## src/rtl/mux41_rr_arbiter.sv

```systemverilog
// Round-robin arbiter for a shared 4:1 single-bit mux.
// Owns the one-hot grant and 2-bit select, limits each tenure to MAX_HOLD
// cycles and optionally inserts one dead cycle between owners.
module mux41_rr_arbiter #(
  parameter int unsigned MAX_HOLD   = 4,  // 1..16
  parameter int unsigned TURNAROUND = 1   // 1 = dead cycle between owners
) (
  input  logic       clk,
  input  logic       rst,
  input  logic [3:0] req,
  input  logic [3:0] c,
  output logic [3:0] grant,
  output logic [1:0] sel,
  output logic       busy,
  output logic       z
);

  typedef enum logic [1:0] {
    IDLE  = 2'd0,
    GRANT = 2'd1,
    TURN  = 2'd2
  } state_e;

  localparam logic [3:0] HOLD_LAST = 4'(MAX_HOLD - 1);

  state_e     state_q, state_d;
  logic [3:0] grant_q, grant_d;
  logic [1:0] sel_q,   sel_d;
  logic [1:0] last_q,  last_d;
  logic [3:0] hold_q,  hold_d;

  logic [2:0] win_last;  // {found, index} scanning after last_q
  logic [2:0] win_sel;   // {found, index} scanning after the releasing owner
  logic       release_now;

  // Scan last+1 .. last+4 (mod 4); first active request wins, so the
  // previous owner is checked last and only re-wins when nobody else asks.
  function automatic logic [2:0] arbitrate(input logic [3:0] r,
                                           input logic [1:0] last);
    logic       found;
    logic [1:0] idx;
    logic [1:0] cand;
    found = 1'b0;
    idx   = '0;
    for (int unsigned i = 1; i <= 4; i++) begin
      cand = last + 2'(i);
      if (!found && r[cand]) begin
        found = 1'b1;
        idx   = cand;
      end
    end
    return {found, idx};
  endfunction

  // State and datapath registers; asynchronous reset restores priority to requester 0.
  always_ff @(posedge clk or posedge rst) begin
    if (rst) begin
      state_q <= IDLE;
      grant_q <= '0;
      sel_q   <= '0;
      last_q  <= 2'd3;
      hold_q  <= '0;
    end else begin
      state_q <= state_d;
      grant_q <= grant_d;
      sel_q   <= sel_d;
      last_q  <= last_d;
      hold_q  <= hold_d;
    end
  end

  // Next-state: arbitration, hold counting and tenure release.
  always_comb begin
    state_d     = state_q;
    grant_d     = grant_q;
    sel_d       = sel_q;
    last_d      = last_q;
    hold_d      = hold_q;
    win_last    = arbitrate(req, last_q);
    win_sel     = arbitrate(req, sel_q);
    release_now = !req[sel_q] || (hold_q == HOLD_LAST);

    unique case (state_q)
      IDLE, TURN: begin
        // TURN arbitrates with last_q already updated at the release edge.
        if (win_last[2]) begin
          grant_d = 4'b0001 << win_last[1:0];
          sel_d   = win_last[1:0];
          hold_d  = '0;
          state_d = GRANT;
        end else begin
          grant_d = '0;
          state_d = IDLE;
        end
      end
      GRANT: begin
        if (release_now) begin
          last_d = sel_q;
          hold_d = '0;
          if (TURNAROUND != 0) begin
            grant_d = '0;
            state_d = TURN;
          end else if (win_sel[2]) begin
            // Back-to-back handover: arbitrate as if last had already moved to sel.
            grant_d = 4'b0001 << win_sel[1:0];
            sel_d   = win_sel[1:0];
            state_d = GRANT;
          end else begin
            grant_d = '0;
            state_d = IDLE;
          end
        end else if (hold_q != HOLD_LAST) begin
          hold_d = hold_q + 4'd1;
        end
      end
      default: begin
        grant_d = '0;
        state_d = IDLE;
      end
    endcase
  end

  // Outputs come straight from registered grant/select; z is gated off when idle.
  always_comb begin
    grant = grant_q;
    sel   = sel_q;
    busy  = |grant_q;
    z     = (|grant_q) & c[sel_q];
  end

endmodule

```

## config.mk

```make
export PLATFORM = ihp-sg13g2
export DESIGN_NAME = mux41_rr_arbiter
export DESIGN_NICKNAME = d
export VERILOG_FILES = /design/src/rtl/mux41_rr_arbiter.sv
export SDC_FILE = /design/constraint.sdc
export NUM_CORES = 1
export LEC_CHECK = 0
export ABC_AREA = 1
export ABC_CLOCK_PERIOD_IN_PS = 3000
export BUFFER_PORTS_ARGS = -buffer_cell sg13g2_buf_2
export CORE_UTILIZATION = 30
export DETAILED_ROUTE_END_ITERATION = 8
export GPL_TIMING_DRIVEN = 0
export MAX_ROUTING_LAYER = Metal4
export SLEW_MARGIN = 25
export SYNTH_ARGS = -nofsm -noshare
export SYNTH_HDL_FRONTEND = slang
export SYNTH_SLANG_ARGS = --single-unit
```

## constraint.sdc

```tcl
create_clock -name clk -period 3 [get_ports clk]
set_input_delay 0.6 -clock clk [delete_from_list [all_inputs] [get_ports clk]]
set_output_delay 0.6 -clock clk [all_outputs]
set_load 0.005 [all_outputs]
```

# [Word level (Yosys, flattened, before mapping)]
# Cells that the tools add are included.
[totals] in_bits=10 ff_bits=14
[classes] mux=30 n_addsub=4 n_reduce_logical=15 n_shift=1 eq_ne=7 bitwise=1 n_lt_le_gt_ge=5
[ops] operator="4-bit 2-to-1 mux" n=5
[ops] operator="4-bit case mux with 2 select lines" n=2
[ops] operator="2-bit by 3-bit less-than comparator with 1-bit output (second input constant)" n=5
[ops] operator="1-bit binary-select mux with 2-bit select" n=6
[ops] operator="1-bit 2-to-1 mux" n=11
[ops] operator="2-bit 2-to-1 mux" n=5
[ops] operator="2-bit adder (second input constant)" n=2
[ops] operator="4-bit by 1-bit adder with 4-bit output (second input constant)" n=1
[ops] operator="4-bit by 2-bit == test with 1-bit output (second input constant)" n=1
[ops] operator="1-bit logical NOT" n=4
[ops] operator="2-bit inequality test (second input constant)" n=2
[ops] operator="4-bit by 2-bit inequality test with 1-bit output (second input constant)" n=1
[ops] operator="2-bit case mux with 2 select lines" n=1
[ops] operator="2-bit AND reduction" n=2
[ops] operator="4-bit OR reduction" n=1
[ops] operator="1-bit by 2-bit left shift with 4-bit output (first input constant)" n=1
[ops] operator="1-bit logical AND" n=3
[ops] operator="3-bit inequality test (second input constant)" n=1
[ops] operator="3-bit AND reduction" n=1
[ops] operator="2-bit by 1-bit adder with 2-bit output (second input constant)" n=1
[ops] operator="2-bit by 1-bit == test with 1-bit output (second input constant)" n=1
[ops] operator="2-bit == test (second input constant)" n=1
[ops] operator="2-bit logical NOT" n=1
[ops] operator="2-bit nonzero test" n=1
[ops] operator="other kinds (3)" n=3

# [Depth between registers and ports, before layout]
# Gate-level depths: netlist of run 1.
[logic_depth] word_depth=16 ltp_mapped=12 mapped_depth_nobuf=11

# [Worst setup path after synthesis of run 1]
# OpenSTA, ideal clock, no wires.
[synth_path] kind="input -> output" startpoint="input c[1]" endpoint="output z" path_slack_ps=1586 n_path_buf=0 arrival_time_ps=814 required_time_ps=2400 path_stages=3 cell_sequence="nand2b_1 > nand3_1 > a21oi_1"
[synth_between] elab_chain_len=3
[synth_lines] item="start: declaration" line_no="11" rtl="input logic [3:0] c,"
[synth_lines] item="1-bit binary-select mux with 2-bit select" line_no="128" rtl="z = (|grant_q) & c[sel_q];"
[synth_lines] item="1-bit 2-to-1 mux (not written as such)" line_no="128"
[synth_lines] item="1-bit AND" line_no="128"
[synth_lines] item="end: declaration" line_no="15" rtl="output logic z"
# No other way between the ends. The select of a mux whose other input is x is not followed.

# [Final worst setup path of run 1]
[layout_path] startpoint="input c[2]" endpoint="output z"
# The elaborated chain is that of the path after synthesis.

==> run metrics, run 1 <==
CP max FO 1; Total Wirelength 3.050 mm; Synth area leaders dfrbpq_1, nand2_1, o21ai_1, nor2_1, nand2_2; Final Hold Fails 0; Final Core Density 36.44%; yosys warns 1; fin crit period 1.577 ns; unrepaired setup endpoints after global routing no; hold_buf cts 0; Primary FF master, synth dfrbpq_1; CTS sink count 14; Sw Ratio 36.85%; R2R cell count 10; First-pass DRT Iterations 4; Post-CTS Setup Bufs 0; top cells by count, synth nand2_1, dfrbpq_1, inv_1; Layout Nets 169; Netlist cell types 22; core area 5447 um2; Max-Cap Viols 0; CP arrival 0.98 ns; Tap Cells 0; Synth Instances 133; Final ANT Viol Nets 0; CTS clk-pin slew, worst paths 0.05 ns; Max clock buf depth 2; grt total ovfl 0; CP required 2.40 ns; Die H 111.6 um; Hold WS 0.2894 ns; Psw 0.3267 mW; worst hold start hold_q[1]; Final Max Slew Viols 0; num ports 18; share of post-route cells with drive strength above 1 29.30%; Int Power 0.5596 mW; f_max 0.6341 GHz; Die Span X 111.6 um; Critical-path top delay cell buf_2; final worst slack 1.423 ns; reg2reg end grant[2]; mean area per synthesized cell 13.22 um2; # fillers 376; r2r startpoint last_q[0]; CTS Buf Count 3; Post-Place Worst Slack 1.392 ns; H-tree levels 1; DP Cell Count 154; Max VDD drop 2.766 mV; area grow syn2layout 12.90%; initial core utilization 32.28%; Max stage delay on crit path 0.09 ns; worst slew pin tran 0.2607 ns; hold worst-path end hold_q[1]; clk_skew 0.001582 ns; top-count cell post-synth nand2_1; Remaining DRCs 0; Synth top area share 39.01%; clock power share 8.2%; final period utilization 52.57%; Worst Hold Depth 2; crit end category primary output; drt first-iter violations 28; Leak 222.2 nW; # rows 19; Crit Path Class in -> out; Non-Filler Instances 157; power share of the combinational group 48.5%; largest net degree at the start of global routing 9; global placer's final weighted congestion 0.5406; Synth Register Bits 14; Pwr Density 446.7 nW/um2; post-synthesis sequential area ratio 39.01%; first-pass GRT wire length 5.205 mm; worst min path class reg -> reg; R2R setup slack 1.63 ns; status finished, final reports clean; Worst-Skew Late Latency 0.17 ns; post-DP HPWL 2.550 mm; TritonCTS clock tree built; setup TNS 0 ns; die area 12440 um2; WL per Instance 19.43 um; Slew HR 89.60%; max-fanout violation count 0; vias in the first global route 909; gr usage total 5.089%; Root Driver buf_4; Syn Std Cell Area 1758 um2; Cell Chain, Critical Path buf_2 -> inv_1 -> a21oi_1 -> o21ai_1 -> a21oi_1 -> buf_2; post-synthesis net count 143; Flop pwr share 43.3%; Final Setup Violations 0; Vias/cell 5.618; Setup crit start kind primary input; Port Buffers 17; initial antenna violation count 0; via count 882; cell type with the largest total area after synthesis dfrbpq_1; number of diodes 0; post-CTS resize count 0
==> critical path: cells and delay by family <==
family	cells	cell delay, ns
AOI/OAI and AO/OA	3	0.22
buffers and inverters	3	0.17
==> stage by stage <==
step           total power, mW  cell area [um2]
6_report                0.8866             1985
5_1_grt                 0.9694             1985
4_1_cts                 0.8965             1985
3_5_place_dp            0.8211             1941
3_3_place_gp            0.7996             1912
2_1_floorplan           0.7048             1758
==> worst max-delay path by stage <==
stage	from	end	slack, ns	cells after the start
final	c[2]	z	1.42	6
after floorplan	c[1]	z	1.59	3
after detailed placement	req[2]	last_q[1]	1.39	10
after global routing	c[2]	z	1.34	6
after CTS	c[2]	z	1.41	6
after global placement	c[2]	z	1.44	6
==> final cells by class <==
| cell class | instances | area (um2) | area share (%) |
|---|---|---|---|
| clock buffer | 3 | 43.55 | 2.194 |
| inverter | 18 | 121.6 | 6.124 |
| sequential | 14 | 685.8 | 34.55 |
| timing repair buffer | 21 | 183.3 | 9.232 |
| multi-input combinational | 100 | 905.4 | 45.61 |
| buffer | 1 | 45.36 | 2.285 |
==> layout by cell type (no fill, tap or decap) <==
cell,netlist,routed
nand2_1,35,35
buf_2,0,17
dfrbpq_1,14,14
inv_1,13,13
nor2_1,11,11
o21ai_1,9,9
nand3_1,8,8
a21oi_1,7,7
nor2_2,7,7
nand2_2,7,7
buf_1,0,4
inv_2,3,3
a21oi_2,3,3
xnor2_1,3,3
buf_4,0,3
nor3_1,2,2
nand2b_2,2,2
nand2b_1,2,2
inv_4,1,1
buf_16,1,1
inv_8,1,1
xor2_1,1,1
nand4_1,1,1
nor2b_2,1,1
nor4_1,1,1
==> metal layers <==
metal	track usage, %	wire, um	vias to the layer above
Metal5	-	0	-
Metal4	0	71	0
Metal3	5.180	1277	19
Metal2	10.06	1700	383
Metal1	-	-	480
==> power by group through the flow <==
stage | combinational [mW] | sequential [mW] | clock, mW
2_1_floorplan | 0.323 | 0.382 | 0
3_3_place_gp | 0.413 | 0.387 | 0
3_5_place_dp | 0.433 | 0.388 | 0
4_1_cts | 0.435 | 0.385 | 0.0768
5_1_grt | 0.495 | 0.391 | 0.0832
6_report | 0.430 | 0.384 | 0.0729
==> sequential cells by signal (all words and copies together) (netlist names) <==
register and cells:
sel 2, last_q 2, state_q 2, grant 4, hold_q 4
==> logic make-up after synthesis <==
logic type / count (synthesis) / synth area share [%]
and+or+nand+nor: 77 / 37.46
AOI/OAI and AO/OA: 19 / 10.73
buffers and inverters: 19 / 9.494
DFF: 14 / 39.01
xor gates and xnor gates: 4 / 3.302
No activity file was read; power rests on OpenSTA's default activity.
==> run 2: changes to the inputs <==
--- a/config.mk
+++ b/config.mk
@@ -6,7 +6,7 @@
 export NUM_CORES = 1
 export LEC_CHECK = 0
 export ABC_AREA = 1
-export ABC_CLOCK_PERIOD_IN_PS = 3000
+export ABC_CLOCK_PERIOD_IN_PS = 1400
 export BUFFER_PORTS_ARGS = -buffer_cell sg13g2_buf_2
 export CORE_UTILIZATION = 30
 export DETAILED_ROUTE_END_ITERATION = 8
==> constraint.sdc (replaced) <==
create_clock -name clk -period 1.4 [get_ports clk]
set_input_delay 0.28 -clock clk [delete_from_list [all_inputs] [get_ports clk]]
set_output_delay 0.28 -clock clk [all_outputs]
set_load 0.005 [all_outputs]
==> run 2 against run 1 <==
  * Clock power is 110% higher
  * Largest power group unchanged
  * Combinational power up 120%
  * Critical path type is now reg -> reg
  * Critical path depth rose by 4
==> run metrics, run 2 (synthesized netlist as in run 1, its figures left out) <==
crit end category register (was primary output); TritonCTS clock tree built (unchanged); area grow syn2layout 13.31% (was 12.90%); max-fanout violation count 0 (unchanged); H-tree levels 1 (unchanged); drt first-iter violations 34 (was 28); Critical-path top delay cell dfrbpq_1 (was buf_2); Slew HR 91.40% (was 89.60%); CP arrival 1.30 ns (was 0.98 ns); num ports 18 (unchanged); first-pass GRT wire length 5.205 mm (unchanged); global placer's final weighted congestion 0.5406 (unchanged); initial antenna violation count 0 (unchanged); fin crit period 1.247 ns; CP required 1.46 ns (was 2.40 ns); combined flip-flop and latch cell area 685.8 um2 (unchanged); R2R setup slack 0.15 ns (was 1.63 ns); most common cell after layout, fill and taps aside nand2_1 (unchanged); post-DP HPWL 2.550 mm (unchanged); Worst Hold Depth 2 (unchanged); most frequent cells in the layout nand2_1, buf_2, dfrbpq_1, inv_1, nor2_1 (unchanged); number of diodes 0 (unchanged); Setup crit start kind register (was primary input); Max stage delay on crit path 0.22 ns (was 0.09 ns); CTS clk-pin slew, worst paths 0.05 ns (about the same); Final Setup Violations 0 (unchanged); CTS sink count 14 (unchanged); unrepaired setup endpoints after global routing no (unchanged); hold_buf cts 0 (unchanged); dpl cell area 1941 um2 (unchanged); worst slew pin tran 0.2157 ns (was 0.2607 ns); # rows 19 (unchanged); # fillers 375 (was 376); worst min path class reg -> reg (unchanged); CP max FO 8 (was 1); clk_skew 0.001368 ns (was 0.001582 ns); First-pass DRT Iterations 4 (unchanged); R2R cell count 10 (unchanged); vias in the first global route 909 (unchanged); Tap Cells 0 (unchanged); Total Wirelength 3.052 mm (was 3.050 mm); status finished, final reports clean (unchanged); Final Max Slew Viols 0 (unchanged); post-route cell area 1992 um2 (was 1985 um2); largest net degree at the start of global routing 9 (unchanged); Leak 222.0 nW (was 222.2 nW); via count 876 (was 882); CTS Buf Count 3 (unchanged); WL per Instance 19.44 um (was 19.43 um); Vias/cell 5.580 (was 5.618); f_max 0.8019 GHz; hold worst-path end hold_q[1] (unchanged); final period utilization 89.07%; Final ANT Viol Nets 0 (unchanged); Cell Chain, Critical Path buf_16 -> buf_4 -> inv_8 -> nand2_2 -> nand2_2 -> nor2_2 -> nand4_1 -> nand3_1 -> nand3_1 -> nand2_1 (was buf_2 -> inv_1 -> a21oi_1 -> o21ai_1 -> a21oi_1 -> buf_2); Final Hold Fails 0 (unchanged); Crit Path Class reg -> reg (was in -> out); Pwr Density 958.3 nW/um2 (was 446.7 nW/um2); Max VDD drop 5.926 mV (was 2.766 mV); Root Driver buf_4 (unchanged); grt total ovfl 0 (unchanged); setup TNS 0 ns (unchanged); core area 5447 um2 (unchanged); Die H 111.6 um (unchanged); share of post-route cells with drive strength above 1 29.94% (was 29.30%); Max clock buf depth 2 (unchanged); reg2reg end grant[2] (unchanged); Die Span X 111.6 um (unchanged); Hold WS 0.2895 ns (was 0.2894 ns); initial core utilization 32.28% (unchanged); die area 12440 um2 (unchanged); gr usage total 5.089% (unchanged); Max-Cap Viols 0 (unchanged); Worst-Skew Late Latency 0.17 ns (about the same); Port Buffers 17 (unchanged); Remaining DRCs 0 (unchanged); Multi-input gate area 905.4 um2 (unchanged); worst hold start hold_q[1] (unchanged); Layout Nets 169 (unchanged); r2r startpoint last_q[0] (unchanged)
==> run 2: final cells by class <==
cell class,count,area share [%]
inverter,18,6.102
timing repair buffer,21,9.563
buffer,1,2.277
clock buffer,3,2.186
multi-input combinational,100,45.45
sequential,14,34.43
==> run 2: worst max-delay path by stage <==
stage	from	endpoint	depth (start not counted)
global placement	req[2]	last_q[1]	9
finish	last_q[0]	grant[2]	10
global route	last_q[0]	grant[3]	10
detailed placement	last_q[0]	grant[3]	10
CTS	last_q[0]	grant[3]	10
floorplan	last_q[0]	grant[0]	12
==> run 2: metrics by stage <==
step                      power, mW  worst slack, ns  instances  utilization, %
final                         1.909           0.1530        157           36.58
after global routing          2.084         0.002860        157           36.58
after CTS                     1.921          0.03219        157           36.44
after detailed placement      1.759          0.05841        154           35.64
after global placement        1.713           0.2194        150           35.11
after floorplan               1.510           0.4472        133               -
==> run 2: critical path: cells and delay by family (launching register included) <==
| kind | cells | cell delay (ns) |
|---|---|---|
| buffers and inverters | 3 | 0.25 |
| flip-flops | 1 | 0.22 |
| AND/OR/NAND/NOR | 7 | 0.66 |
==> run 2: routing by layer <==
metal	track usage (%)	vias to the layer above	routed length, um
Metal5	-	-	0
Metal4	0	0	28
Metal3	5.180	12	1279
Metal2	10.06	384	1743
Metal1	-	480	-
==> run 2: power by group <==
part,total (mW),switching [mW],internal (mW)
sequential,0.823,0.0757,0.747
combinational,0.930,0.551,0.379
clock,0.156,0.0770,0.0790
total,1.91,0.703,1.21
==> run 2: what timing repair did <==
| item | in CTS | in global routing |
|---|---|---|
| gates resized for setup | 0 | 2 |
| setup buffers | 0 | 0 |
| endpoints found under the hold margin | 0 | 0 |
| endpoints found under the setup margin | 0 | 10 |
==> run 3: changes to the inputs <==
--- a/config.mk
+++ b/config.mk
@@ -8,6 +8,7 @@
 export ABC_AREA = 1
 export ABC_CLOCK_PERIOD_IN_PS = 1400
 export BUFFER_PORTS_ARGS = -buffer_cell sg13g2_buf_2
+export CORE_ASPECT_RATIO = 0.7
 export CORE_UTILIZATION = 30
 export DETAILED_ROUTE_END_ITERATION = 8
 export GPL_TIMING_DRIVEN = 0
==> run 3 against run 2 <==
  * Sequential share of layout area down 0.52 points
  * Final cell count up 2.5%
  * Clock power up 4%
  * Setup slack better by 0.013 ns
  * Clock-buffer cell count is the same
  * Utilization increased by 0.10 points
  * Non-clock buffer count increased by 4
  * Hold slack gained 0.0039 ns
  * Clock skew is essentially flat
  * Via count increased by 0.91%
  * Power grew 3.1%
==> run metrics, run 3 (synthesized netlist as in run 1, its figures left out) <==
CP arrival 1.30 ns (about the same); clock power share 8.2% (about the same); core area 5516 um2 (was 5447 um2); initial antenna violation count 0 (unchanged); most frequent cells in the layout nand2_1, buf_2, dfrbpq_1, inv_1, nor2_1 (unchanged); Non-Filler Instances 161 (was 157); Psw 0.7427 mW (was 0.7032 mW); Setup crit start kind register (unchanged); Post-Place Worst Slack 0.02279 ns (was 0.05841 ns); Final Max Slew Viols 0 (unchanged); Vias/cell 5.491 (was 5.580); f_max 0.8101 GHz (was 0.8019 GHz); worst slew pin tran 0.2234 ns (was 0.2157 ns); most common cell after layout, fill and taps aside nand2_1 (unchanged); Max clock buf depth 2 (unchanged); CP max FO 8 (unchanged); Final Setup Violations 0 (unchanged); power share of the combinational group 50.0% (was 48.7%); crit end category register (unchanged); first-pass GRT wire length 5.623 mm (was 5.205 mm); Final ANT Viol Nets 0 (unchanged); Root Driver buf_4 (unchanged); clk_skew 0.001522 ns (was 0.001368 ns); final worst slack 0.1656 ns (was 0.1530 ns); WL per Instance 20.84 um (was 19.44 um); Max stage delay on crit path 0.22 ns (about the same); number of diodes 0 (unchanged); area grow syn2layout 15.07% (was 13.31%); max-fanout violation count 0 (unchanged); fin crit period 1.234 ns (was 1.247 ns); Cell Chain, Critical Path buf_16 -> buf_4 -> inv_8 -> nand2_2 -> nand2_2 -> nor2_2 -> nand4_1 -> nand2_1 -> nor2b_2 -> nand3_1 -> nand2_1 (was buf_16 -> buf_4 -> inv_8 -> nand2_2 -> nand2_2 -> nor2_2 -> nand4_1 -> nand3_1 -> nand3_1 -> nand2_1); setup TNS 0 ns (unchanged); Critical-path top delay cell dfrbpq_1 (unchanged); CP delay by family, top simple AND/OR/NAND/NOR gates (unchanged); share of post-route cells with drive strength above 1 29.81% (was 29.94%); grt total ovfl 0 (unchanged); Layout Nets 173 (was 169); Worst-Skew Late Latency 0.17 ns (about the same); via count 884 (was 876); Port Buffers 17 (unchanged); status finished, final reports clean (unchanged); Remaining DRCs 0 (unchanged); initial core utilization 31.88% (was 32.28%); Leak 228.1 nW (was 222.0 nW); Critical Path Start last_q[0] (unchanged); Die H 99.05 um (was 111.6 um); DP Cell Count 154 (unchanged); post-DP HPWL 2.755 mm (was 2.550 mm); worst hold start hold_q[1] (unchanged); Die Span X 126.5 um (was 111.6 um); gr usage total 5.633% (was 5.089%); Total Wirelength 3.356 mm (was 3.052 mm); num ports 18 (unchanged); largest net degree at the start of global routing 9 (unchanged); Pwr Density 973.2 nW/um2 (was 958.3 nW/um2); die area 12530 um2 (was 12440 um2); Slew HR 91.09% (was 91.40%); Final Hold Fails 0 (unchanged); Tap Cells 0 (unchanged); Sw Ratio 37.73% (was 36.83%); unrepaired setup endpoints after global routing no (unchanged); worst min path class reg -> reg (unchanged); CTS Buf Count 3 (unchanged); H-tree levels 1 (unchanged); CP bufs+invs 3 (unchanged); Max-Cap Viols 0 (unchanged); final period utilization 88.17% (was 89.07%); Int Power 1.226 mW (was 1.206 mW); Max VDD drop 4.749 mV (was 5.926 mV); drt first-iter violations 76 (was 34); Crit Path Class reg -> reg (unchanged); global placer's final weighted congestion 0.5573 (was 0.5406); CTS clk-pin slew, worst paths 0.05 ns (about the same); # rows 16 (was 19); vias in the first global route 953 (was 909); r2r startpoint last_q[0] (unchanged); Final Core Density 36.68% (was 36.58%); CP required 1.46 ns (about the same); Tot Pwr 1.969 mW (was 1.909 mW); TritonCTS clock tree built (unchanged); CTS sink count 14 (unchanged); First-pass DRT Iterations 4 (unchanged); Flop pwr share 41.8% (was 43.1%)
[run 3: final timing paths]
kind	cells past startpoint	end	slack, ns
worst min register to register	2	hold_q[1]	0.29
max in group asynchronous	3	state_q[0]	0.80
worst max register to register	11	grant[0]	0.17
worst max-delay path	11	grant[0]	0.17
min in group asynchronous	3	last_q[0]	0.53
worst min-delay path	2	hold_q[1]	0.29
[run 3: worst register-to-register path, stage by stage (launching register included)]
cell and delay (ns):
dfrbpq_1 0.22, buf_16 0.09, buf_4 0.12, inv_8 0.04, nand2_2 0.03, nand2_2 0.07, nor2_2 0.13, nand4_1 0.17
nand2_1 0.09, nor2b_2 0.06, nand3_1 0.06, nand2_1 0.05
[run 3: power groups by stage]
stage                     combinational [mW]  sequential (mW)  clock (mW)
after floorplan                        0.692            0.818           0
after global placement                 0.887            0.826           0
after detailed placement               0.937            0.832           0
after CTS                              0.945            0.823       0.168
after global routing                    1.12            0.834       0.183
final                                  0.985            0.822       0.162
[run 3: per-layer routing]
layer   global-route usage (%)  vias up  wire [um]
Metal3                   7.405       14       1698
Metal4                       0        0         48
Metal5                       -        -          0
Metal2                   8.841      383       1609
Metal1                       -      487          -
[run 3: cell type report]
class,instances,area (um2)
plain buffers,1,45.36
clock buffers,3,43.55
fillers,362,3493
inverters,18,121.6
repair buffers,25,221.4
multi-input cells,100,905.4
flip-flops and latches,14,685.8
[run 3: through the flow]
| step | hold WS [ns] | area, um2 |
|---|---|---|
| after floorplan | 0.2640 | 1758 |
| after global placement | 0.2716 | 1912 |
| after detailed placement | 0.2798 | 1941 |
| after CTS | 0.2949 | 1987 |
| after global routing | 0.3116 | 2023 |
| final | 0.2934 | 2023 |
[run 3: timing repair]
| item | 4_1_cts | 5_1_grt |
|---|---|---|
| resized for setup | 1 | 1 |
| hold buffers | 0 | 0 |
| endpoints found under the setup margin | 1 | 2 |
| gates cloned | 0 | 0 |
| setup buffers | 0 | 4 |
| pin swaps | 0 | 0 |
